The PDK used here is ASAP7 with modified .lib files: the timing, capacitance and power values were changed, while the .lef, .gds and wire RC files are unchanged. All results below are for the modified .lib, and differ from what the original PDK gives.

## src/rtl/otp_entry_ctrl.sv

```systemverilog
`default_nettype none
// ============================================================================
// Module   : otp_entry_ctrl
// Brief    : Two-button one-time-pad entry: message and key letters are typed,
//            then streamed out one combined letter per cycle.
//            Optional macro OTP_DECRYPT_EN adds mode_dec (subtract the key).
// Revision : 1.0 - initial release
// ============================================================================
module otp_entry_ctrl #(
  parameter int MSG_LEN = 4
) (
  input  logic       clk,
  input  logic       rst,
  input  logic       inc_btn,
  input  logic       commit_btn,
`ifdef OTP_DECRYPT_EN
  input  logic       mode_dec,
`endif
  output logic [4:0] letter_sel,
  output logic [1:0] phase,
  output logic [3:0] idx,
  output logic       result_valid,
  output logic [4:0] result_letter,
  output logic [3:0] result_idx
);

  typedef enum logic [1:0] {
    S_MSG  = 2'd0,
    S_KEY  = 2'd1,
    S_CALC = 2'd2,
    S_DONE = 2'd3
  } state_t;

  localparam logic [3:0] c_LAST_IDX    = 4'(MSG_LEN - 1);
  localparam logic [4:0] c_LAST_LETTER = 5'd25;

  state_t     r_state, w_state_nx;
  logic [4:0] r_letter, w_letter_nx;
  logic [3:0] r_idx, w_idx_nx;
  logic       r_inc_q, r_com_q;
  logic       w_inc_edge, w_com_edge;
  logic       w_wr_msg, w_wr_key;
  logic [4:0] r_msg_buf [16];
  logic [4:0] r_key_buf [16];
  logic [5:0] w_sum;
  logic [4:0] w_enc;
  logic [4:0] w_res;
  logic       w_show;

  // History simply tracks the levels every cycle, so reset also preloads it
  // and a button held through reset produces no edge afterwards.
  always_ff @(posedge clk) begin
    r_inc_q <= inc_btn;
    r_com_q <= commit_btn;
  end

  assign w_inc_edge = inc_btn & ~r_inc_q;
  assign w_com_edge = commit_btn & ~r_com_q;

  always_ff @(posedge clk) begin
    if (rst) begin
      r_state  <= S_MSG;
      r_letter <= 5'd0;
      r_idx    <= 4'd0;
    end else begin
      r_state  <= w_state_nx;
      r_letter <= w_letter_nx;
      r_idx    <= w_idx_nx;
    end
  end

  always_comb begin
    w_state_nx  = r_state;
    w_letter_nx = r_letter;
    w_idx_nx    = r_idx;
    w_wr_msg    = 1'b0;
    w_wr_key    = 1'b0;
    case (r_state)
      S_MSG, S_KEY: begin
        // Commit takes priority; a simultaneous inc edge is dropped.
        if (w_com_edge) begin
          w_wr_msg    = (r_state == S_MSG);
          w_wr_key    = (r_state == S_KEY);
          w_letter_nx = 5'd0;
          if (r_idx == c_LAST_IDX) begin
            w_idx_nx   = 4'd0;
            w_state_nx = (r_state == S_MSG) ? S_KEY : S_CALC;
          end else begin
            w_idx_nx = r_idx + 4'd1;
          end
        end else if (w_inc_edge) begin
          w_letter_nx = (r_letter == c_LAST_LETTER) ? 5'd0 : r_letter + 5'd1;
        end
      end
      S_CALC: begin
        // idx stays on the last position so DONE keeps showing the final result.
        if (r_idx == c_LAST_IDX) begin
          w_state_nx = S_DONE;
        end else begin
          w_idx_nx = r_idx + 4'd1;
        end
      end
      default: begin
        if (w_com_edge) begin
          w_state_nx  = S_MSG;
          w_idx_nx    = 4'd0;
          w_letter_nx = 5'd0;
        end
      end
    endcase
  end

  always_ff @(posedge clk) begin
    if (w_wr_msg) r_msg_buf[r_idx] <= r_letter;
    if (w_wr_key) r_key_buf[r_idx] <= r_letter;
  end

  assign w_sum = {1'b0, r_msg_buf[r_idx]} + {1'b0, r_key_buf[r_idx]};
  assign w_enc = (w_sum >= 6'd26) ? 5'(w_sum - 6'd26) : w_sum[4:0];

`ifdef OTP_DECRYPT_EN
  logic       r_mode;
  logic [5:0] w_diff;
  logic [4:0] w_dec;

  always_ff @(posedge clk) begin
    if (rst) begin
      r_mode <= 1'b0;
    end else if (r_state == S_KEY && w_com_edge && r_idx == c_LAST_IDX) begin
      r_mode <= mode_dec;
    end
  end

  // Bit 5 of the 6-bit difference is the borrow; add 26 back when set.
  assign w_diff = {1'b0, r_msg_buf[r_idx]} - {1'b0, r_key_buf[r_idx]};
  assign w_dec  = w_diff[5] ? 5'(w_diff + 6'd26) : w_diff[4:0];
  assign w_res  = r_mode ? w_dec : w_enc;
`else
  assign w_res  = w_enc;
`endif

  assign w_show        = (r_state == S_CALC) || (r_state == S_DONE);
  assign letter_sel    = r_letter;
  assign phase         = r_state;
  assign idx           = r_idx;
  assign result_valid  = (r_state == S_CALC);
  assign result_letter = w_show ? w_res : 5'd0;
  assign result_idx    = w_show ? r_idx : 4'd0;

endmodule
`default_nettype wire

```

## config.mk

```make
export PLATFORM = asap7
export DESIGN_NAME = otp_entry_ctrl
export DESIGN_NICKNAME = d
export VERILOG_FILES = /design/src/rtl/otp_entry_ctrl.sv
export SDC_FILE = /design/constraint.sdc
export NUM_CORES = 1
export LEC_CHECK = 0
export BUFFER_PORTS_ARGS = -buffer_cell BUFx2_ASAP7_75t_R
export CAP_MARGIN = 30
export CORE_ASPECT_RATIO = 1.1
export CORE_UTILIZATION = 55
export CORNER = WC
export DETAILED_ROUTE_END_ITERATION = 8
export PLACE_DENSITY = 0.74
export SLEW_MARGIN = 40
export SYNTH_ARGS = -nofsm -noshare
export SYNTH_HDL_FRONTEND = slang
export SYNTH_SLANG_ARGS = --single-unit
export WC_NLDM_LIB_FILES = /design/modified/asap7sc7p5t_AO_RVT_SS_nldm_211120.lib /design/modified/asap7sc7p5t_INVBUF_RVT_SS_nldm_220122.lib /design/modified/asap7sc7p5t_OA_RVT_SS_nldm_211120.lib /design/modified/asap7sc7p5t_SIMPLE_RVT_SS_nldm_211120.lib /design/modified/asap7sc7p5t_SEQ_RVT_SS_nldm_220123.lib
```

## constraint.sdc

```tcl
# times in ps, capacitances in fF
create_clock -name clk -period 1850 [get_ports clk]
set_clock_uncertainty 15 [all_clocks]
set_input_delay 370 -clock clk [delete_from_list [all_inputs] [get_ports clk]]
set_output_delay 370 -clock clk [all_outputs]
set_load 1 [all_outputs]
```

## asap7_excerpts/config.mk

```make
# From asap7/config.mk (excerpt)
# A value set with ?= is a default, which the design's own settings replace.
export DONT_USE_CELLS          = *x1p*_ASAP7* *xp*_ASAP7*
export DONT_USE_CELLS          += SDF* ICG*
export MIN_ROUTING_LAYER       ?= M2
export MIN_CLK_ROUTING_LAYER   ?= M4
export MAX_ROUTING_LAYER       ?= M7
```

## asap7_excerpts/tech.lef

```lef
# From asap7/lef/asap7_tech_1x_201209.lef (excerpt)
LAYER M2
  TYPE ROUTING ;
  DIRECTION HORIZONTAL ;
  WIDTH 0.018 ;
  PITCH 0.045 0.036 ;
END M2
LAYER M3
  TYPE ROUTING ;
  DIRECTION VERTICAL ;
  PITCH 0.036 ;
  WIDTH 0.018 ;
END M3
LAYER M4
  TYPE ROUTING ;
  DIRECTION HORIZONTAL ;
  PITCH 0.048 ;
  WIDTH 0.024 ;
END M4
LAYER M5
  TYPE ROUTING ;
  DIRECTION VERTICAL ;
  PITCH 0.048 ;
  WIDTH 0.024 ;
END M5
LAYER M6
  TYPE ROUTING ;
  DIRECTION HORIZONTAL ;
  PITCH 0.064 ;
  WIDTH 0.032 ;
END M6
LAYER M7
  TYPE ROUTING ;
  DIRECTION VERTICAL ;
  PITCH 0.064 ;
  WIDTH 0.032 ;
  TYPE ROUTING ;
  DIRECTION VERTICAL ;
END M7
# From asap7/lef/asap7sc7p5t_28_R_1x_220121a.lef (excerpt)
SITE asap7sc7p5t
  CLASS CORE ;
  SIZE 0.054 BY 0.270 ;
END asap7sc7p5t
```

## asap7_excerpts/setRC.tcl

```tcl
# From asap7/setRC.tcl (excerpt)
# kohm/um and fF/um, for estimates until the routed wires are extracted.
set_layer_rc -layer M2 -resistance 4.62311E-02 -capacitance 1.84542E-01
set_layer_rc -layer M3 -resistance 3.63251E-02 -capacitance 1.53955E-01
set_layer_rc -layer M4 -resistance 2.03083E-02 -capacitance 1.89434E-01
set_layer_rc -layer M5 -resistance 1.93005E-02 -capacitance 1.71593E-01
set_layer_rc -layer M6 -resistance 1.18619E-02 -capacitance 1.76146E-01
set_layer_rc -layer M7 -resistance 1.25311E-02 -capacitance 1.47030E-01
set_wire_rc -signal -resistance 3.23151E-02 -capacitance 1.73323E-01
set_wire_rc -clock -resistance 5.13971E-02 -capacitance 1.44549E-01
```

## asap7_excerpts/modified/cells.lib

```liberty
/* Modified .lib (not the original ASAP7 values) */
/* An excerpt, not the whole library; the values are the modified ones that the flow read. It holds,
   for a selection of cell families, the type with the most instances after synthesis of run 1. Some
   cells of the worst setup path after layout of run 1 are included. Delay tables are given for some
   arcs of that path, cut to the rows and columns near its slews and loads. Where several tables fit
   an arc's edges, the slowest sets its delay; tables that set no delay on this path are left out.
   The other tables are samples, cut to their first index points. All files have the units and
   conditions of the first. Other cells, attributes and tables are omitted. */
/* /design/modified/asap7sc7p5t_AO_RVT_SS_nldm_211120.lib (modified) */
library (asap7sc7p5t_AO_RVT_SS_nldm_211120) {
  delay_model : table_lookup;
  capacitive_load_unit (1,ff);
  leakage_power_unit : "1pW";
  time_unit : "1ps";
  voltage_unit : "1V";
  nom_voltage : 0.63;
  lu_table_template (delay_template_7x7_x1) {
    variable_1 : input_net_transition;
    variable_2 : total_output_net_capacitance;
  }
  cell (AO21x1_ASAP7_75t_R) {
    area : 0.08748;
    leakage_power () {
      value : 3621.94;
    }
    pin (Y) {
      direction : output;
      function : "(A1 * A2) + (B)";
    }
    pin (A1) {
      direction : input;
      capacitance : 0.576247;
      rise_capacitance : 0.576247;
      fall_capacitance : 0.567907;
    }
    pin (A2) {
      direction : input;
      capacitance : 0.591642;
      rise_capacitance : 0.591376;
      fall_capacitance : 0.591642;
    }
    pin (B) {
      direction : input;
      capacitance : 0.592638;
      rise_capacitance : 0.588382;
      fall_capacitance : 0.592638;
    }
  }
  cell (AOI211x1_ASAP7_75t_R) {
    area : 0.17496;
    pin (Y) {
      direction : output;
      function : "(!A1 * !B * !C) + (!A2 * !B * !C)";
      timing () {
        related_pin : "A1";
        timing_sense : negative_unate;
        timing_type : combinational;
        cell_fall (delay_template_7x7_x1) {
          index_1 ("80, 160");
          index_2 ("0.72, 1.44");
          values ( \
            "36.9534, 44.8294", \
            "49.8615, 59.167" \
          );
        }
      }
    }
    pin (A1) {
      direction : input;
      capacitance : 0.852019;
      rise_capacitance : 0.84911;
      fall_capacitance : 0.852019;
    }
    pin (A2) {
      direction : input;
      capacitance : 0.944005;
      rise_capacitance : 0.933364;
      fall_capacitance : 0.944005;
    }
    pin (B) {
      direction : input;
      capacitance : 0.91853;
      rise_capacitance : 0.908748;
      fall_capacitance : 0.91853;
    }
    pin (C) {
      direction : input;
      capacitance : 1.01294;
      rise_capacitance : 1.01294;
      fall_capacitance : 1.00974;
    }
  }
}
/* /design/modified/asap7sc7p5t_INVBUF_RVT_SS_nldm_220122.lib (modified) */
library (asap7sc7p5t_INVBUF_RVT_SS_nldm_211120) {
  lu_table_template (delay_template_7x7_x1) {
    variable_1 : input_net_transition;
    variable_2 : total_output_net_capacitance;
  }
  power_lut_template (power_template_7x7_x1) {
    variable_1 : input_transition_time;
    variable_2 : total_output_net_capacitance;
  }
  cell (BUFx10_ASAP7_75t_R) {
    area : 0.20412;
    pin (Y) {
      direction : output;
      function : "A";
      timing () {
        related_pin : "A";
        timing_sense : positive_unate;
        timing_type : combinational;
        cell_fall (delay_template_7x7_x1) {
          index_1 ("40, 80, 160");
          index_2 ("11.52, 23.04");
          values ( \
            "73.974, 84.9482", \
            "93.2539, 104.315", \
            "119.936, 131.814" \
          );
        }
      }
    }
    pin (A) {
      direction : input;
      capacitance : 1.07862;
      rise_capacitance : 1.07862;
      fall_capacitance : 1.07841;
    }
  }
  cell (BUFx2_ASAP7_75t_R) {
    area : 0.0729;
    leakage_power () {
      value : 3602.07;
    }
    pin (Y) {
      direction : output;
      function : "A";
      internal_power () {
        related_pin : "A";
        rise_power (power_template_7x7_x1) {
          index_1 ("5, 10, 20");
          index_2 ("1.44, 2.88");
          values ( \
            "0.142411, 0.148898", \
            "0.140443, 0.146712", \
            "0.136111, 0.141423" \
          );
        }
      }
    }
    pin (A) {
      direction : input;
      capacitance : 0.48624;
      rise_capacitance : 0.48624;
      fall_capacitance : 0.48612;
    }
  }
  cell (INVx1_ASAP7_75t_R) {
    area : 0.04374;
    leakage_power () {
      value : 1265.81;
    }
    pin (Y) {
      direction : output;
      function : "!A";
      timing () {
        related_pin : "A";
        timing_sense : negative_unate;
        timing_type : combinational;
        cell_fall (delay_template_7x7_x1) {
          index_1 ("20, 40");
          index_2 ("1.44, 2.88, 5.76");
          values ( \
            "18.9895, 26.6846, 42.0412", \
            "25.8869, 35.1166, 50.4598" \
          );
        }
      }
    }
    pin (A) {
      direction : input;
      capacitance : 0.578766;
      rise_capacitance : 0.578766;
      fall_capacitance : 0.578112;
    }
  }
}
/* /design/modified/asap7sc7p5t_OA_RVT_SS_nldm_211120.lib (modified) */
library (asap7sc7p5t_OA_RVT_SS_nldm_211120) {
  lu_table_template (delay_template_7x7_x1) {
    variable_1 : input_net_transition;
    variable_2 : total_output_net_capacitance;
  }
  cell (OA21x2_ASAP7_75t_R) {
    area : 0.10206;
    leakage_power () {
      value : 6114.42;
    }
    pin (Y) {
      direction : output;
      function : "(A1 * B) + (A2 * B)";
    }
    pin (A1) {
      direction : input;
      capacitance : 0.405274;
      rise_capacitance : 0.401581;
      fall_capacitance : 0.405274;
    }
    pin (A2) {
      direction : input;
      capacitance : 0.42891;
      rise_capacitance : 0.42891;
      fall_capacitance : 0.428295;
    }
    pin (B) {
      direction : input;
      capacitance : 0.41997;
      rise_capacitance : 0.41997;
      fall_capacitance : 0.415182;
    }
  }
  cell (OA33x2_ASAP7_75t_R) {
    area : 0.1458;
    pin (Y) {
      direction : output;
      function : "(A1 * B1) + (A1 * B2) + (A1 * B3) + (A2 * B1) + (A2 * B2) + (A2 * B3) + (A3 * B1) + (A3 * B2) + (A3 * B3)";
      timing () {
        related_pin : "A2";
        timing_sense : positive_unate;
        timing_type : combinational;
        when : "(!A1 * !A3 * B1 * !B2 * !B3)";
        cell_fall (delay_template_7x7_x1) {
          index_1 ("20, 40, 80");
          index_2 ("1.44, 2.88");
          values ( \
            "80.2462, 89.2692", \
            "85.8477, 94.8724", \
            "97.1866, 106.218" \
          );
        }
      }
    }
    pin (A1) {
      direction : input;
      capacitance : 0.375621;
      rise_capacitance : 0.375621;
      fall_capacitance : 0.375621;
    }
    pin (A2) {
      direction : input;
      capacitance : 0.353354;
      rise_capacitance : 0.353354;
      fall_capacitance : 0.35229;
    }
    pin (A3) {
      direction : input;
      capacitance : 0.40211;
      rise_capacitance : 0.40211;
      fall_capacitance : 0.396473;
    }
    pin (B1) {
      direction : input;
      capacitance : 0.400794;
      rise_capacitance : 0.397342;
      fall_capacitance : 0.400794;
    }
    pin (B2) {
      direction : input;
      capacitance : 0.38521;
      rise_capacitance : 0.38242;
      fall_capacitance : 0.38521;
    }
    pin (B3) {
      direction : input;
      capacitance : 0.42919;
      rise_capacitance : 0.42919;
      fall_capacitance : 0.428925;
    }
  }
}
/* /design/modified/asap7sc7p5t_SIMPLE_RVT_SS_nldm_211120.lib (modified) */
library (asap7sc7p5t_SIMPLE_RVT_SS_nldm_211120) {
  lu_table_template (delay_template_7x7_x1) {
    variable_1 : input_net_transition;
    variable_2 : total_output_net_capacitance;
  }
  power_lut_template (power_template_7x7_x1) {
    variable_1 : input_transition_time;
    variable_2 : total_output_net_capacitance;
  }
  cell (AND2x2_ASAP7_75t_R) {
    area : 0.08748;
    leakage_power () {
      value : 4968.61;
    }
    pin (Y) {
      direction : output;
      function : "(A * B)";
      timing () {
        related_pin : "A";
        timing_sense : positive_unate;
        timing_type : combinational;
        cell_rise (delay_template_7x7_x1) {
          index_1 ("5, 10, 20");
          index_2 ("1.44, 2.88, 5.76");
          values ( \
            "30.0315, 36.0531, 46.6591", \
            "31.5449, 37.5635, 48.1769", \
            "34.325, 40.3249, 50.935" \
          );
        }
      }
    }
    pin (A) {
      direction : input;
      capacitance : 0.501196;
      rise_capacitance : 0.501196;
      fall_capacitance : 0.489612;
    }
    pin (B) {
      direction : input;
      capacitance : 0.549235;
      rise_capacitance : 0.548675;
      fall_capacitance : 0.549235;
    }
  }
  cell (FAx1_ASAP7_75t_R) {
    area : 0.20412;
    pin (CON) {
      direction : output;
      function : "(!A * !B) + (!A * !CI) + (!B * !CI)";
      timing () {
        related_pin : "A";
        timing_sense : negative_unate;
        timing_type : combinational;
        when : "(B * !CI)";
        cell_rise (delay_template_7x7_x1) {
          index_1 ("20, 40");
          index_2 ("0.72, 1.44, 2.88");
          values ( \
            "40.457, 51.673, 73.8022", \
            "46.8948, 58.1197, 80.2944" \
          );
        }
      }
    }
    pin (SN) {
      direction : output;
      function : "(A * B * !CI) + (A * !B * CI) + (!A * B * CI) + (!A * !B * !CI)";
    }
    pin (A) {
      direction : input;
      capacitance : 1.68142;
      rise_capacitance : 1.68142;
      fall_capacitance : 1.67812;
    }
    pin (B) {
      direction : input;
      capacitance : 1.83977;
      rise_capacitance : 1.83875;
      fall_capacitance : 1.83977;
    }
    pin (CI) {
      direction : input;
      capacitance : 1.3961;
      rise_capacitance : 1.3915;
      fall_capacitance : 1.3961;
    }
  }
  cell (MAJx2_ASAP7_75t_R) {
    area : 0.13122;
    leakage_power () {
      value : 3524.75;
    }
    pin (Y) {
      direction : output;
      function : "(A * B) + (A * C) + (B * C)";
    }
    pin (A) {
      direction : input;
      capacitance : 0.55588;
      rise_capacitance : 0.555594;
      fall_capacitance : 0.55588;
    }
    pin (B) {
      direction : input;
      capacitance : 1.04623;
      rise_capacitance : 1.03783;
      fall_capacitance : 1.04623;
    }
    pin (C) {
      direction : input;
      capacitance : 0.882621;
      rise_capacitance : 0.882621;
      fall_capacitance : 0.880914;
    }
  }
  cell (NAND2x1_ASAP7_75t_R) {
    area : 0.08748;
    leakage_power () {
      value : 2202.98;
    }
    pin (Y) {
      direction : output;
      function : "(!A) + (!B)";
      timing () {
        related_pin : "B";
        timing_sense : negative_unate;
        timing_type : combinational;
        cell_rise (delay_template_7x7_x1) {
          index_1 ("20, 40, 80");
          index_2 ("1.44, 2.88, 5.76");
          values ( \
            "21.8733, 31.2296, 49.5463", \
            "28.7999, 38.438, 56.6717", \
            "38.526, 51.573, 71.3286" \
          );
        }
      }
      internal_power () {
        related_pin : "B";
        rise_power (power_template_7x7_x1) {
          index_1 ("5, 10");
          index_2 ("0.72, 1.44, 2.88");
          values ( \
            "0.224509, 0.231532, 0.23664", \
            "0.215289, 0.224082, 0.230172" \
          );
        }
      }
    }
    pin (A) {
      direction : input;
      capacitance : 0.998891;
      rise_capacitance : 0.998891;
      fall_capacitance : 0.963814;
    }
    pin (B) {
      direction : input;
      capacitance : 0.9984;
      rise_capacitance : 0.9983;
      fall_capacitance : 0.9984;
    }
  }
  cell (NOR2x1_ASAP7_75t_R) {
    area : 0.08748;
    leakage_power () {
      value : 2164.05;
    }
    pin (Y) {
      direction : output;
      function : "(!A * !B)";
      timing () {
        related_pin : "A";
        timing_sense : negative_unate;
        timing_type : combinational;
        cell_rise (delay_template_7x7_x1) {
          index_1 ("5, 10, 20");
          index_2 ("0.72, 1.44");
          values ( \
            "15.7575, 21.0121", \
            "17.6018, 22.8954", \
            "20.7945, 26.1276" \
          );
        }
      }
    }
    pin (A) {
      direction : input;
      capacitance : 0.855587;
      rise_capacitance : 0.830914;
      fall_capacitance : 0.855587;
    }
    pin (B) {
      direction : input;
      capacitance : 0.869645;
      rise_capacitance : 0.869645;
      fall_capacitance : 0.868077;
    }
  }
  cell (OR3x1_ASAP7_75t_R) {
    area : 0.08748;
    leakage_power () {
      value : 2199.18;
    }
    pin (Y) {
      direction : output;
      function : "(A) + (B) + (C)";
    }
    pin (A) {
      direction : input;
      capacitance : 0.543687;
      rise_capacitance : 0.543687;
      fall_capacitance : 0.542955;
    }
    pin (B) {
      direction : input;
      capacitance : 0.505794;
      rise_capacitance : 0.499266;
      fall_capacitance : 0.505794;
    }
    pin (C) {
      direction : input;
      capacitance : 0.50631;
      rise_capacitance : 0.497465;
      fall_capacitance : 0.50631;
    }
  }
  cell (OR4x1_ASAP7_75t_R) {
    area : 0.10206;
    pin (Y) {
      direction : output;
      function : "(A) + (B) + (C) + (D)";
      timing () {
        related_pin : "A";
        timing_sense : positive_unate;
        timing_type : combinational;
        cell_fall (delay_template_7x7_x1) {
          index_1 ("40, 80");
          index_2 ("0.72, 1.44");
          values ( \
            "84.7136, 94.0287", \
            "99.5497, 109.093" \
          );
        }
      }
    }
    pin (A) {
      direction : input;
      capacitance : 0.548448;
      rise_capacitance : 0.548448;
      fall_capacitance : 0.545658;
    }
    pin (B) {
      direction : input;
      capacitance : 0.504781;
      rise_capacitance : 0.498446;
      fall_capacitance : 0.504781;
    }
    pin (C) {
      direction : input;
      capacitance : 0.500794;
      rise_capacitance : 0.492968;
      fall_capacitance : 0.500794;
    }
    pin (D) {
      direction : input;
      capacitance : 0.519697;
      rise_capacitance : 0.510138;
      fall_capacitance : 0.519697;
    }
  }
  cell (XNOR2x2_ASAP7_75t_R) {
    area : 0.16038;
    leakage_power () {
      value : 7117.51;
    }
    pin (Y) {
      direction : output;
      function : "(A * B) + (!A * !B)";
      timing () {
        related_pin : "A";
        timing_sense : positive_unate;
        timing_type : combinational;
        when : "B";
        cell_rise (delay_template_7x7_x1) {
          index_1 ("5, 10");
          index_2 ("1.44, 2.88, 5.76");
          values ( \
            "55.1063, 65.2762, 82.848", \
            "57.3932, 67.5667, 85.1402" \
          );
        }
      }
    }
    pin (A) {
      direction : input;
      capacitance : 0.748819;
      rise_capacitance : 0.748143;
      fall_capacitance : 0.748819;
    }
    pin (B) {
      direction : input;
      capacitance : 0.712797;
      rise_capacitance : 0.712797;
      fall_capacitance : 0.642128;
    }
  }
}
/* /design/modified/asap7sc7p5t_SEQ_RVT_SS_nldm_220123.lib (modified) */
library (asap7sc7p5t_SEQ_RVT_SS_nldm_220123) {
  lu_table_template (delay_template_7x7) {
    variable_1 : input_net_transition;
    variable_2 : total_output_net_capacitance;
  }
  power_lut_template (passive_power_template_7x1) {
    variable_1 : input_transition_time;
  }
  cell (DFFHQNx1_ASAP7_75t_R) {
    area : 0.2916;
    leakage_power () {
      value : 4816.81;
    }
    pin (QN) {
      direction : output;
      function : "IQN";
    }
    pin (CLK) {
      direction : input;
      capacitance : 0.482369;
      rise_capacitance : 0.482292;
      fall_capacitance : 0.482369;
      internal_power () {
        when : "(!D * !QN)";
        fall_power (passive_power_template_7x1) {
          index_1 ("5, 10");
          values ( \
            "0.568641, 0.565991" \
          );
        }
      }
    }
    pin (D) {
      direction : input;
      capacitance : 0.566704;
      rise_capacitance : 0.566704;
      fall_capacitance : 0.56015;
    }
    ff (IQN,IQNN) {
      clocked_on : "CLK";
      next_state : "!D";
    }
  }
  cell (DFFHQNx3_ASAP7_75t_R) {
    area : 0.32076;
    pin (QN) {
      direction : output;
      function : "IQN";
      timing () {
        related_pin : "CLK";
        timing_sense : non_unate;
        timing_type : rising_edge;
        cell_fall (delay_template_7x7) {
          index_1 ("20, 40, 80");
          index_2 ("2.88, 5.76, 11.52");
          values ( \
            "123.852, 137.298, 157.314", \
            "131.358, 144.791, 164.803", \
            "142.897, 156.339, 176.346" \
          );
        }
      }
    }
    pin (CLK) {
      direction : input;
      capacitance : 0.483272;
      rise_capacitance : 0.483272;
      fall_capacitance : 0.482601;
    }
    pin (D) {
      direction : input;
      capacitance : 0.567043;
      rise_capacitance : 0.567043;
      fall_capacitance : 0.560461;
    }
    ff (IQN,IQNN) {
      clocked_on : "CLK";
      next_state : "!D";
    }
  }
}
```

Results with the modified .lib:
# ---- Word level (Yosys, flattened, before mapping)
# Memory sizes are Yosys's and may differ from the RTL's. A register that Yosys moved wholly into a read port is not among the register bits.
# Index checks and enable logic that the tools add are counted.
dict set report op_classes {
  addsub 4
  n_mul 0
  n_reduce_logical 9
  div_mod_pow 0
  bitwise_logic 5
  n_lt_le_gt_ge 1
  shifts 0
  eq_ne 9
  mux 31
}
# op count
set op_table {}
lappend op_table {{$mux W4} 9}
lappend op_table {{$mux W5} 6}
lappend op_table {{$mux W2} 5}
lappend op_table {{$pmux W5 S2} 1}
lappend op_table {{$mux W1} 8}
lappend op_table {{$pmux W4 S2} 1}
lappend op_table {{$add A5 B5 Y6} 1}
lappend op_table {{$ge A6 B5 Y1 const B} 1}
lappend op_table {{$ne A2 B2 Y1 const B} 3}
lappend op_table {{$reduce_and A3 Y1} 2}
lappend op_table {{$reduce_bool A2 Y1} 3}
lappend op_table {{$add A5 B1 Y5 const B} 1}
lappend op_table {{$eq A5 B5 Y1 const B} 1}
lappend op_table {{$sub A5 B5 Y5 const B} 1}
lappend op_table {{$add A4 B1 Y4 const B} 1}
lappend op_table {{$eq A2 B2 Y1 const B} 2}
lappend op_table {{$eq A4 B2 Y1 const B} 1}
lappend op_table {{$pmux W2 S2} 1}
lappend op_table {{$reduce_and A4 Y1} 1}
lappend op_table {{$not A1 Y1} 3}
lappend op_table {{$and A1 B1 Y1} 2}
lappend op_table {{$eq A2 B1 Y1 const B} 1}
lappend op_table {{$logic_not A2 Y1} 1}
lappend op_table {{$ne A2 B1 Y1 const B} 1}
lappend op_table {{2 further kinds} 2}
dict set report word_totals {
  ram_bits 160
  romBits 0
  latch_bits 0
  memories 2
  register_bits 13
  output_inout_bits 21
  in_bits 4
  wordCells 66
}
# memory depth width read_ports rd_clocked_by_memory_dff write_ports line_no
set memory_table {}
lappend memory_table {r_key_buf 16 5 1 1 1 44} ;# logic [4:0] r_key_buf [16];
lappend memory_table {r_msg_buf 16 5 1 1 1 43} ;# logic [4:0] r_msg_buf [16];

# ---- Depth between registers and ports, before layout
# Gate-level depths: netlist of run 1.
dict set report depth {
  depth_word 6
  mapped_depth 16
  mapped_depth_nobuf 13
}

# ---- Worst setup path before layout of run 1
# No wires, ideal clock.
dict set report synth_timing {
  path_kind {reg-to-output}
  from {register with a tool-made name}
  to {output port result_letter[4]}
  required_ps 1465.0
  stages_incl_launch_ff 16
  n_path_buf 3
  setup_slack_ps 527.0
  arrival_ps 938.0
  path_cell_list {DFFHQNx1 BUFx6f INVx2 BUFx2 AO21x1 AO22x1 OR3x1 AND2x2 AOI21x1 FAx1 XNOR2x1 XNOR2x2 NAND2x1 AND4x1 OA21x2 BUFx2}
}
# item line_no
set synth_lines {}
lappend synth_lines {{end: declaration} 23} ;# output logic [4:0] result_letter,

# ---- The excerpt's cells in the synthesized netlist of run 1
# lib_cell count total_area_um2
set synth_cell_usage {}
lappend synth_cell_usage {BUFx2 239 17.423}
lappend synth_cell_usage {NAND2x1 233 20.383}
lappend synth_cell_usage {DFFHQNx1 177 51.613}
lappend synth_cell_usage {OA21x2 166 16.942}
lappend synth_cell_usage {INVx1 106 4.636}
lappend synth_cell_usage {AND2x2 41 3.587}
lappend synth_cell_usage {OR3x1 41 3.587}
lappend synth_cell_usage {AO21x1 28 2.449}
lappend synth_cell_usage {OA33x2 12 1.750}
lappend synth_cell_usage {NOR2x1 12 1.050}
lappend synth_cell_usage {OR4x1 11 1.123}
lappend synth_cell_usage {XNOR2x2 5 0.802}
lappend synth_cell_usage {AOI211x1 2 0.350}
lappend synth_cell_usage {MAJx2 2 0.262}
lappend synth_cell_usage {FAx1 1 0.204}
lappend synth_cell_usage {{other types (20)} 156 18.050}
lappend synth_cell_usage {total 1232 144.211}

# ---- Worst setup path after layout of run 1, arc by arc
# Loads are pin plus wire capacitance. Wire resistance can move a delay away from a plain table lookup.
dict set report layout_launch {
  path_kind {reg-to-output}
  launch_clk_at_ps 200.3
}
# lib_cell arc edge_in_out wire_delay_in_ps input_slew_ps output_load_fF cell_delay_ps out_arrival_ps
set layout_arcs {}
lappend layout_arcs {DFFHQNx3 {CLK to QN} {rise to fall} 0.0 42.7 8.93 156.0 356.3}
lappend layout_arcs {BUFx10 {A to Y} {fall to fall} 0.6 84.9 12.94 95.2 452.1}
lappend layout_arcs {BUFx3 {A to Y} {fall to fall} 1.2 42.0 20.38 104.3 557.6}
lappend layout_arcs {OA211x2 {A2 to Y} {fall to fall} 2.2 118.5 0.58 93.6 653.4}
lappend layout_arcs {OA33x2 {A2 to Y} {fall to fall} 0.1 26.0 1.96 85.1 738.6}
lappend layout_arcs {NAND2x1 {B to Y} {fall to rise} 0.3 37.1 1.73 29.7 768.5}
lappend layout_arcs {INVx1 {A to Y} {rise to fall} 0.1 38.6 1.72 27.1 795.8}
lappend layout_arcs {FAx1 {A to CON} {fall to rise} 0.1 29.3 2.20 66.3 862.2}
lappend layout_arcs {FAx1 {CON to SN} {rise to fall} 0.0 112.3 0.54 40.5 902.7}
lappend layout_arcs {BUFx2 {A to Y} {fall to fall} 0.0 48.6 1.60 63.8 966.5}
lappend layout_arcs {BUFx2 {A to Y} {fall to fall} 0.2 24.7 1.27 50.7 1017.5}
lappend layout_arcs {BUFx2 {A to Y} {fall to fall} 0.1 20.9 1.04 47.7 1065.3}
lappend layout_arcs {BUFx2 {A to Y} {fall to fall} 0.1 19.1 1.58 49.3 1114.6}
lappend layout_arcs {NAND2x1 {A to Y} {fall to rise} 0.1 23.2 6.07 54.9 1169.6}
lappend layout_arcs {AOI211x1 {A1 to Y} {rise to fall} 0.3 97.6 0.84 41.1 1211.0}
lappend layout_arcs {OR4x1 {A to Y} {fall to fall} 0.1 57.1 0.77 91.7 1302.8}
lappend layout_arcs {BUFx2 {A to Y} {fall to fall} 0.1 34.1 1.16 55.1 1357.9}
dict set report layout_path_end {
  arrival_ps 1358.0
  required_ps 1465.0
  setup_slack_ps 107.0
}

Results with the modified .lib:
==> results.txt, run 1 <==
* Die span in y: roughly 19 um
- After Yosys synthesis, and, or, nand and nor cells account for a little under a quarter of the synthesized area.
- DR pass1 iterations: 4
- The flow ran to the end, and the final reports show no timing, DRC or antenna violations.
* Max-slew violation count: 0
* Area share of the largest cell type after synthesis: 35.8%
- IR analysis of the VDD net gives a maximum drop of 0.784 mV.
- Sum of negative setup slack: 0 ps
- Wire length of the first global-routing pass: about 4.3 mm
- Resize count post-CTS: 0
- Layout filler cell count: between 1000 and 1500
- The die covers around 330 um2.
- After floorplanning, the core was sized to cover between 200 and 300 um2.
* Highest clock rate: between 500 and 600 MHz
- Area share of xor/xnor cells in the synthesized design: about 1.1%
- Overall routed net length: 2.85 mm
* Sequential cell area fraction in the yosys report: a little over a third
- For this run, asynchronously set or reset flops after synthesis account for 0%.
- During I/O placement, the number of pins put on the boundary was 25.
- Post-synthesis sequential element count: around 180
* Chip Width: approximately 17 um
- The repair_antennas step left the layout with diodes totalling 0.
- Cells with a size suffix above 1 make up 39.4% of the layout.
- After layout, the worst setup slack is 107 ps.
- Period minus WS final: roughly 1700 ps
- Pleak: ~4000 nW
- The number of nets handed over by synthesis was 1237.
- For this run, design rule violations remaining after detail routing come to 0.
* Netlist area before placement: about 140 um2
* Wire length on M4: approximately 240 um
- Buffer count from post-CTS setup fixing: 0
* Worst hold slack after final layout: around 76 ps
- RSZ-0062 raised after global routing: false
* Net total in the final layout: about 1100
- Maximum number of pins on one net before global-route repair: 45
- Row cnt: 62
- Maximum capacitance violations: 0
- After synthesis, the largest family of logic cells by area is simple AND/OR/NAND/NOR gates.
* Clock transition at the register clock pins on the worst setup and hold paths after CTS: 43 ps
- The worst setup path is captured at a primary output.
- Via count of the first global-routing pass: 7955
- The synthesized netlist devotes 22.9% of its cell area to compound gates.
- Clock tree from TritonCTS: done
- Worst Setup Slack post-DPL: roughly 330 ps
- The longest clock path from root to sink contains 2 buffers.
- Fraction of the cycle the final worst path needs: 94.2%
- Critical path fanouts, max: 26
* Global placer's final weighted congestion: 0.602
- Category of the critical setup timing path: flip-flop to primary output
- Clock Tree Root: BUFx4
- For the worst setup path, the data required time is between 1000 and 1500 ps.
* CTS HTree Levels: 4
- In the synthesized netlist the dominant register cell turns out to be DFFHQNx1.
- After detailed routing, the average wire length per cell comes to 2.33 um.
- After detailed routing, the wire length on M2 is between 1 and 1.5 mm.
- Setup violations remaining at the end of the flow were counted as 0.
- After synthesis, the mean cell area works out to roughly 0.12 um2.
* Clock latency of the later-clocked register in the worst-skew pair: 204 ps
* Placed wire-length estimate: between 2 and 2.5 mm
- For this design the ratio of total power to cell area is about 1800 nW/um2.
- Count of synthesis-stage warnings from yosys: 1
- Top post-synthesis cells by area: DFFHQNx1 (36%), NAND2x1 (14%), BUFx2 (12%)
* Worst slew margin relative to its limit: roughly 47%
- P&R area growth vs syn: -0.880%
- Number of library cell types mapped by synthesis: 35
* Worst Tran Pin Value: approximately 170 ps
* Dpl cell area: 136 um2
* Number of design-rule violations left by the first detailed-router iteration: between 200 and 250
- The min-delay analysis places its worst path in the category flip-flop to flip-flop.
- Total clock sinks: 177
- Effective utilization at floorplan: 56.0%
- Number of failing hold endpoints at the final stage: 0
- Mapped Cells: roughly 1200
- The count of nets left with antenna violations once routing finished came out at 0.
- The synthesized netlist devotes 0.324% of its cell area to adder and majority cells.
- Number of hold buffers added after CTS: 0
* Routed via count divided by cell count: between 7 and 8
- Post-route cell area: approximately 140 um2
- At the worst endpoint, the arrival time is roughly 1400 ps.
- Number of clock buffers inserted by TritonCTS: 17
- Total congestion overflow: 0
* Vias post-DR: about 9000
- Wire segments on M3 add up to 1.48 mm in the final route.
- STA classifies the critical path startpoint as a flip-flop.
- Top cell type by total area after synthesis: DFFHQNx1
- Global routing used roughly a tenth of the available tracks across all layers.
* # port buffers: 24
cell usage after synthesis (5+ instances only):
| cell type | n |
|---|---|
| AND2x2 | 41 |
| AND3x1 | 24 |
| AND4x1 | 7 |
| AO21x1 | 28 |
| AO22x1 | 8 |
| AOI21x1 | 10 |
| BUFx2 | 239 |
| BUFx3 | 5 |
| DFFHQNx1 | 177 |
| INVx1 | 106 |
| NAND2x1 | 233 |
| NOR2x1 | 12 |
| OA211x2 | 69 |
| OA21x2 | 166 |
| OA33x2 | 12 |
| OR2x2 | 7 |
| OR3x1 | 41 |
| OR4x1 | 11 |
| XNOR2x2 | 5 |
sequential cells by signal, summed over array words and instances (netlist names), named ones only:
| signal | flops |
|---|---|
| r_com_q | 1 |
| idx | 4 |
| phase | 2 |
| r_key_buf | 80 |
| letter_sel | 5 |
| r_inc_q | 1 |
| r_msg_buf | 80 |
worst max-delay path: stages, from the launching register on:
cell,delay [ps]
DFFHQNx3,156
BUFx10,95
BUFx3,104
OA211x2,94
OA33x2,85
NAND2x1,30
INVx1,27
FAx1,107
BUFx2,64
BUFx2,51
BUFx2,48
BUFx2,49
NAND2x1,55
AOI211x1,41
OR4x1,92
BUFx2,55
cells by family (layout without fill, tap and decap cells):
family,Yosys count,count (layout)
xor gates and xnor gates,10,10
buffers and inverters,358,221
adders and majority gates,3,3
DFF,177,177
and+or+nand+nor,381,381
AOI/OAI and AO/OA,303,303
report_power, final:
| group | internal (mW) | total, mW | switching (mW) |
|---|---|---|---|
| logic | 0.0278 | 0.0524 | 0.0217 |
| registers | 0.122 | 0.127 | 0.00385 |
| clock network | 0.0375 | 0.0789 | 0.0412 |
| total | 0.188 | 0.258 | 0.0668 |
final cells by class:
class,count,area (um2),share of cell area (%)
Inverter,108,4.77,3.34
Multi-Input combinational cell,697,69.1,48.3
Sequential cell,177,51.8,36.2
Tap cell,124,3.62,2.53
Timing Repair Buffer,81,7.04,4.93
Clock buffer,18,3.44,2.41
Clock inverter,14,3.27,2.28
layer usage:
metal | share of wire, % | vias to the layer above | global-route usage [%]
M7 | 0 | - | 0
M6 | 0 | 0 | 0
M5 | 2.3 | 0 | 2.22
M4 | 8.4 | 58 | 2.04
M3 | 52 | 504 | 22.2
M2 | 37 | 5064 | 23.3
M1 | - | 3580 | -
cells in the final DEF, fill, tap and decap left out, types with 4 or more instances in the layout:
cell type | Yosys | final
XNOR2x2 | 5 | 5
INVx5 | 0 | 4
CKINVDCx8 | 0 | 4
AND4x1 | 7 | 7
NAND2x1 | 233 | 233
AOI21x1 | 10 | 10
AND3x1 | 24 | 24
DFFHQNx2 | 0 | 8
INVx1 | 106 | 105
OR3x1 | 41 | 41
OR4x1 | 11 | 11
BUFx6f | 3 | 6
OA211x2 | 69 | 69
DFFHQNx1 | 177 | 168
BUFx2 | 239 | 44
AO21x1 | 28 | 28
AND2x2 | 41 | 41
BUFx3 | 5 | 30
OR2x2 | 7 | 7
BUFx10 | 0 | 18
OA21x2 | 166 | 166
OA33x2 | 12 | 12
AO22x1 | 8 | 8
NOR2x1 | 12 | 12
through the flow:
stage	total power [mW]	utilization (%)	std cells
after floorplan	0.183	-	1232
after global placement	0.181	51.5	1148
after detailed placement	0.184	52.6	1181
after CTS	0.258	55.2	1213
after global routing	0.263	55.5	1219
final	0.258	55.5	1219
worst paths after layout:
kind | startpoint | endpoint | slack [ps] | cells past startpoint
max | flip-flop | result_letter[2] | 107 | 15
max reg2reg | phase[1]$_SDFFE_PP0P_ | r_key_buf[12][2]$_DFFE_PP_ | 1032 | 10
min reg2reg | r_msg_buf[0][4]$_DFFE_PP_ | r_msg_buf[0][4]$_DFFE_PP_ | 76 | 1
min | r_msg_buf[0][4]$_DFFE_PP_ | r_msg_buf[0][4]$_DFFE_PP_ | 76 | 1
Note: power is estimated with default switching activity, not from simulation.
==> run 2: changes to the inputs <==
CORE_MARGIN = 1.5   (was unset)
REMOVE_ABC_BUFFERS = 1   (was unset)
Results with the modified .lib:
==> run 2 against run 1 <==
Effect of this change:
- largest power group unchanged
- combinational power is 1% lower
- sequential cell count stayed put
- via count is 2.3% lower
- total power is 2.4% lower
==> results.txt, run 2 (same netlist as run 1, synthesis figures left out) <==
- The tightest hold path in the finished design has a slack of approximately 73 ps.
- After detailed routing, the average wire length per cell comes to approximately 2.2 um.
- The die is roughly 20 um tall.
* Power share of the clock group: 29.1%
- Most common library cell in the layout ignoring fill and taps: NAND2x1
- The count of pins over their slew limit is 0.
- STA classifies the critical path startpoint as a flip-flop.
* Overall routed net length: 2.73 mm
* Worst Min Path Start: r_msg_buf[0][4]$_DFFE_PP_
- Number of clock buffers inserted by TritonCTS: 17
- For this run, design rule violations remaining after detail routing come to 0.
* Combinational group share of total power: about a fifth
* Area of the core: 258 um2
- WP data arrival: 1388 ps
* Post-route cell area: 142 um2
- CTS placed an instance of BUFx4 at the clock tree root.
- The worst register-to-register path begins at phase[1]$_SDFFE_PP0P_.
- For this run, the share of the core covered by cells in the final layout is a little over half.
* Maximum number of pins on one net before global-route repair: 42
- Pleak: 3900 nW
- Count of antenna-violating nets left after detailed routing: 0
* Leading cell types in the layout, fill and taps excluded: NAND2x1 (233), DFFHQNx1 (168), OA21x2 (166)
- I/O Pins: 25
- The share of total power dissipated in sequential elements is between 50% and 60%.
- The number of hold buffers added after CTS was 0.
- Final Total Pwr: approximately 0.25 mW
- Switching Share: about a quarter
- The number of cells on the worst reg-to-reg path is 10.
- The worst path uses 95.9% of the clock period.
- Total congestion overflow: 0
- Max Root-Sink Buffers: 2
- Chip Width: around 18 um
- Max-cap violations in this run came to 0.
- The final-report hold violation count is 0.
- Worst slew margin relative to its limit: 46.4%
- Vias post-DR: between 8000 and 9000
- The analysis attributes to net switching a power of roughly 0.063 mW.
- At the pin with the least slew margin, the transition time is ~170 ps.
- From synthesis to final layout, the design area changed by -1.86%.
* Cell count of the worst hold path: 1
* Number of failing setup endpoints in the final timing report: 0
* CTS HTree Levels: 4
* Aggregate global-route resource usage: under 10%
* Placed wire-length estimate: 1.91 mm
- Adding up every negative setup slack in the final design gives 0 ps.
- 0 antenna diodes ended up in the layout.
- Buffer count from post-CTS setup fixing: 0
- At the worst endpoint, the required time is 1465 ps.
- Period minus WS final: about 1800 ps
- The via count of the first global-routing pass was between 7000 and 8000.
- In this run, the number of DRC markers left after iteration 0 of detailed routing was between 200 and 300.
- The post-route netlist has roughly 40% of its cells at a drive strength greater than 1.
* Int Pwr: 0.186 mW
- # port buffers: 24
* Row cnt: 62
- The flow ran to the end, and the final reports show no timing, DRC or antenna violations.
- Clock transition at the register clock pins on the worst setup and hold paths after CTS: around 45 ps
- Effective utilization at floorplan: a little under three fifths
* Highest clock rate: about 560 MHz
- Total power per unit cell area: 1780 nW/um2
- Total Die Area: 368 um2
- In this run the worst hold path is classified as flip-flop to flip-flop.
- RSZ-0062 raised after global routing: false
* Routed via count divided by cell count: between 7 and 8
* Net total in the final layout: 1083
- Category of the critical setup timing path: flip-flop to primary output
- TritonCTS built the clock tree.
- The number of gates resized after CTS was 0.
- The clock net in this run drives a total of about 180 sinks.
* Max rail drop VDD: roughly 0.8 mV
* Clock latency of the later-clocked register in the worst-skew pair: approximately 200 ps
* Global placer's final weighted congestion: 0.581
* CP endpoint kind: primary output
- In this run the worst path has a maximum fanout of just over 40.
* Dpl cell area: 135 um2
- Wire length of the first global-routing pass: 4.15 mm
* DR pass1 iterations: 6
## run 2: power groups by stage
| stage | clock [mW] | combinational [mW] | sequential, mW |
|---|---|---|---|
| floorplan | 0 | 0.0438 | 0.133 |
| global route | 0.0769 | 0.0539 | 0.127 |
| finish | 0.0734 | 0.0519 | 0.127 |
| global placement | 0 | 0.0488 | 0.132 |
| CTS | 0.0739 | 0.0516 | 0.127 |
| detailed placement | 0 | 0.0514 | 0.132 |
## run 2: final timing paths
kind                                endpoint  slack, ps
setup / recovery            result_letter[1]         77
hold reg to reg    r_msg_buf[0][4]$_DFFE_PP_         73
hold / removal     r_msg_buf[0][4]$_DFFE_PP_         73
setup reg to reg  r_key_buf[12][3]$_DFFE_PP_       1057
## run 2: area by class of cell
type / instances / area [um2]
Clock buffer: 18 / 3.44
Timing Repair Buffer: 77 / 6.68
Tap cell: 124 / 3.62
Inverter: 108 / 4.77
Multi-Input combinational cell: 697 / 69.1
Clock inverter: 14 / 2.22
Fill cell: 1320 / 116
Sequential cell: 177 / 51.8
## run 2: worst max-delay path: stages, from the launching register on
cell      delay, ps
DFFHQNx3        170
BUFx12          107
BUFx6f           92
AND2x2           56
AO21x1           33
AO22x1           39
OR3x1            86
AND2x2           51
AOI21x1          25
FAx1            113
BUFx2            78
BUFx2            49
BUFx2            46
OR2x2            56
NOR3x1           34
OR4x1            91
BUFx2            54
## run 2: layer usage
metal	share of wire (%)	wire, um	GRT usage (%)
M2	40	1080	20.7
M3	50	1360	18.1
M4	8.8	239	2.10
M5	1.5	40	1.74
M6	0.073	2	0
M7	0	0	0
## run 2: through the flow
step,instances,setup slack (ps)
3_3_place_gp,1147,351
3_5_place_dp,1172,292
4_1_cts,1204,68.4
6_report,1215,76.6
2_1_floorplan,982,-279
5_1_grt,1215,22.4
==> run 3: changes to the inputs <==
CORE_MARGIN = 1   (was 1.5)
Results with the modified .lib:
==> run 3 against run 2 <==
Effect of this change:
- global-route usage up 0.90 points
- via count up 0.68%
- clock-buffer cell count up 4
- hold slack better by 11 ps
- first-iteration DRC count up 1.8%
- total power up 0.70%
- utilization up 0.085 points
- combinational power up 0.8%
- sequential share of layout area about the same
- worst setup slack worse by 0.86 ps
==> results.txt, run 3 (same netlist as run 1, synthesis figures left out) <==
* Outcome: finished clean
- Worst slew margin relative to its limit: a little over two fifths
- Count of antenna diodes in the layout: 0
* CP startpoint kind: flip-flop
- The analysis attributes to cell leakage a power of roughly 3900 nW.
- STA classifies the critical path endpoint as a primary output.
- On the worst path, the slowest cell contributes a delay of 159 ps.
* Vias post-DR: 9058
- Critical path fanouts, max: 36
- At the end of routability-driven placement, the weighted congestion stood at between 0.5 and 0.6.
* Period minus WS final: approximately 1800 ps
- Total power per unit cell area: roughly 1800 nW/um2
- Number of failing setup endpoints in the final timing report: 0
* Combinational group share of total power: 20.6%
- Hold is met by roughly 84 ps.
- CTS saw approximately 180 sinks.
- The detailed router finished its first iteration with roughly 290 violations.
- Compared with the post-synthesis result, the final layout area differs by -1.71%.
- Fraction of the cycle the final worst path needs: between 90% and 100%
- R2R cell count: 8
* Buffer count from post-CTS setup fixing: 0
- In the final timing run, aggregate negative setup slack is 0 ps.
- Most common library cell in the layout ignoring fill and taps: NAND2x1
- Resize count post-CTS: 0
* Aggregate global-route resource usage: approximately 9.7%
- Via count of the first global-routing pass: roughly 7800
* Effective utilization at floorplan: between 50% and 60%
- Pin placement for this block handled 25 I/O pins.
- CTS built an H-tree with a depth of 4.
- Row generation in the floorplan step produced 62 rows.
- Min-delay worst type: flip-flop to flip-flop
* Clock transition at the register clock pins on the worst setup and hold paths after CTS: ~43 ps
- Worst Setup Slack post-DPL: about 350 ps
- Net switching is around a quarter of the power.
* Max Root-Sink Buffers: 2
- The root buffer cell chosen for the clock tree is BUFx4.
- Overall routed net length: between 2 and 3 mm
- Number of hold buffers added after CTS: 0
- In this run the standard cell core region covers approximately 260 um2.
* Worst Tran Pin Value: around 190 ps
- Routed via count divided by cell count: about 7.4
- Chip Width: about 17 um
- Counting instances, the worst hold path has a depth of 1.
- Placed wire-length estimate: roughly 1.9 mm
- The final-report hold violation count came to 0.
- For the worst setup path, the data arrival time is around 1400 ps.
* Slowest stage cell on the critical path: DFFHQNx3
* RSZ-0062 raised after global routing: false
* Category of the critical setup timing path: flip-flop to primary output
- Die span in y: 19.0 um
- Internal power comes to around 0.19 mW.
- Per report_power, the sequential group accounts for around 50% of the total.
- In this run the remaining antenna-violating nets after routing total 0.
- Net total in the final layout: approximately 1100
- Power share of the clock group: between 20% and 30%
- The first global-routing pass estimated about 4.1 mm of wire.
- Max-slew violation count: 0
- During placement, the flow inserted port buffers numbering 24.
- Number of clock buffers inserted by TritonCTS: 17
- Max rail drop VDD: slightly below 1 mV
* Clock latency of the later-clocked register in the worst-skew pair: ~200 ps
* Maximum number of pins on one net before global-route repair: 37
- Across all setup checks in the final design, the least slack found is approximately 76 ps.
* Total Die Area: 331 um2
* Wire length per cell after detailed routing: between 2 and 2.5 um
* DR pass1 iterations: 4
* Highest clock rate: ~560 MHz
- Maximum capacitance violations: 0
- Switching pwr: 0.0606 mW
- Walking the worst path, the cells encountered are BUFx12 > BUFx6f > BUFx3 > BUFx6f > BUFx6f > OA211x2 > OR3x1 > AND3x1 > OR2x2 > XNOR2x1 > XNOR2x2 > AND5x1 > OR4x1 > BUFx2.
* Most repeated library cell on the critical path: BUFx6f
- Leading cell types in the layout, fill and taps excluded: NAND2x1 (233), DFFHQNx1 (169), OA21x2 (166)
* Clock tree from TritonCTS: done
- After detailed routing, the number of remaining DRC violations is 0.
* Fraction of layout instances using a drive strength above 1: 39.4%
- Data on the critical path is required at its endpoint by ~1500 ps.
- Total congestion overflow: 0
[run 3: cell count changes in the layout (fill, tap and decap cells not counted), sizes merged]
cell,previous run,this run
BUF,95,102
CKINVDC,4,1
INV,118,117
[run 3: final cells by class]
cell class              count  area [um2]
flip-flops and latches    177        51.8
clock buffers              22        4.05
multi-input cells         697        69.1
fillers                  1305         116
repair buffers             80        7.33
clock inverters            10        1.12
inverters                 108        4.80
well taps                 124        3.62
[run 3: final timing paths]
path                             startpoint                    endpoint  slack, ps
setup / recovery                  flip-flop            result_letter[1]         76
hold / removal    r_msg_buf[0][4]$_DFFE_PP_   r_msg_buf[0][4]$_DFFE_PP_         84
setup reg to reg      phase[1]$_SDFFE_PP0P_  r_key_buf[12][3]$_DFFE_PP_       1102
hold reg to reg   r_msg_buf[0][4]$_DFFE_PP_   r_msg_buf[0][4]$_DFFE_PP_         84
[run 3: stage by stage]
step	power (mW)	cell area (um2)	utilization, %	cells
2_1_floorplan	0.177	125	-	982
3_3_place_gp	0.181	132	51.4	1145
3_5_place_dp	0.184	136	52.8	1180
4_1_cts	0.254	141	54.8	1212
5_1_grt	0.259	142	55.0	1218
6_report	0.254	142	55.0	1218
[run 3: worst max-delay path: cells and delay by family, from the launching register on]
| family | cells | cell delay, ps |
|---|---|---|
| compound gates | 1 | 67 |
| xor+xnor | 2 | 184 |
| buf+inv | 6 | 463 |
| flops | 1 | 159 |
| simple gates | 5 | 301 |
[run 3: layer usage]
layer / routed length [um] / track usage (%) / vias up / part of all wire (%)
M3: 1310 / 19.6 / 496 / 49
M5: 36 / 1.77 / 0 / 1.4
M2: 1080 / 23.6 / 4948 / 40
M1: - / - / 3578 / -
M4: 240 / 2.15 / 36 / 9.0
M7: 0 / 0 / - / 0
M6: 0 / 0 / 0 / 0
[run 3: power by group through the flow]
stage / Combinational [mW] / Sequential [mW] / Clock (mW)
final: 0.0523 / 0.127 / 0.0747
after global routing: 0.0544 / 0.127 / 0.0781
after CTS: 0.0519 / 0.127 / 0.0751
after detailed placement: 0.0518 / 0.132 / 0
after global placement: 0.0489 / 0.132 / 0
after floorplan: 0.0438 / 0.133 / 0
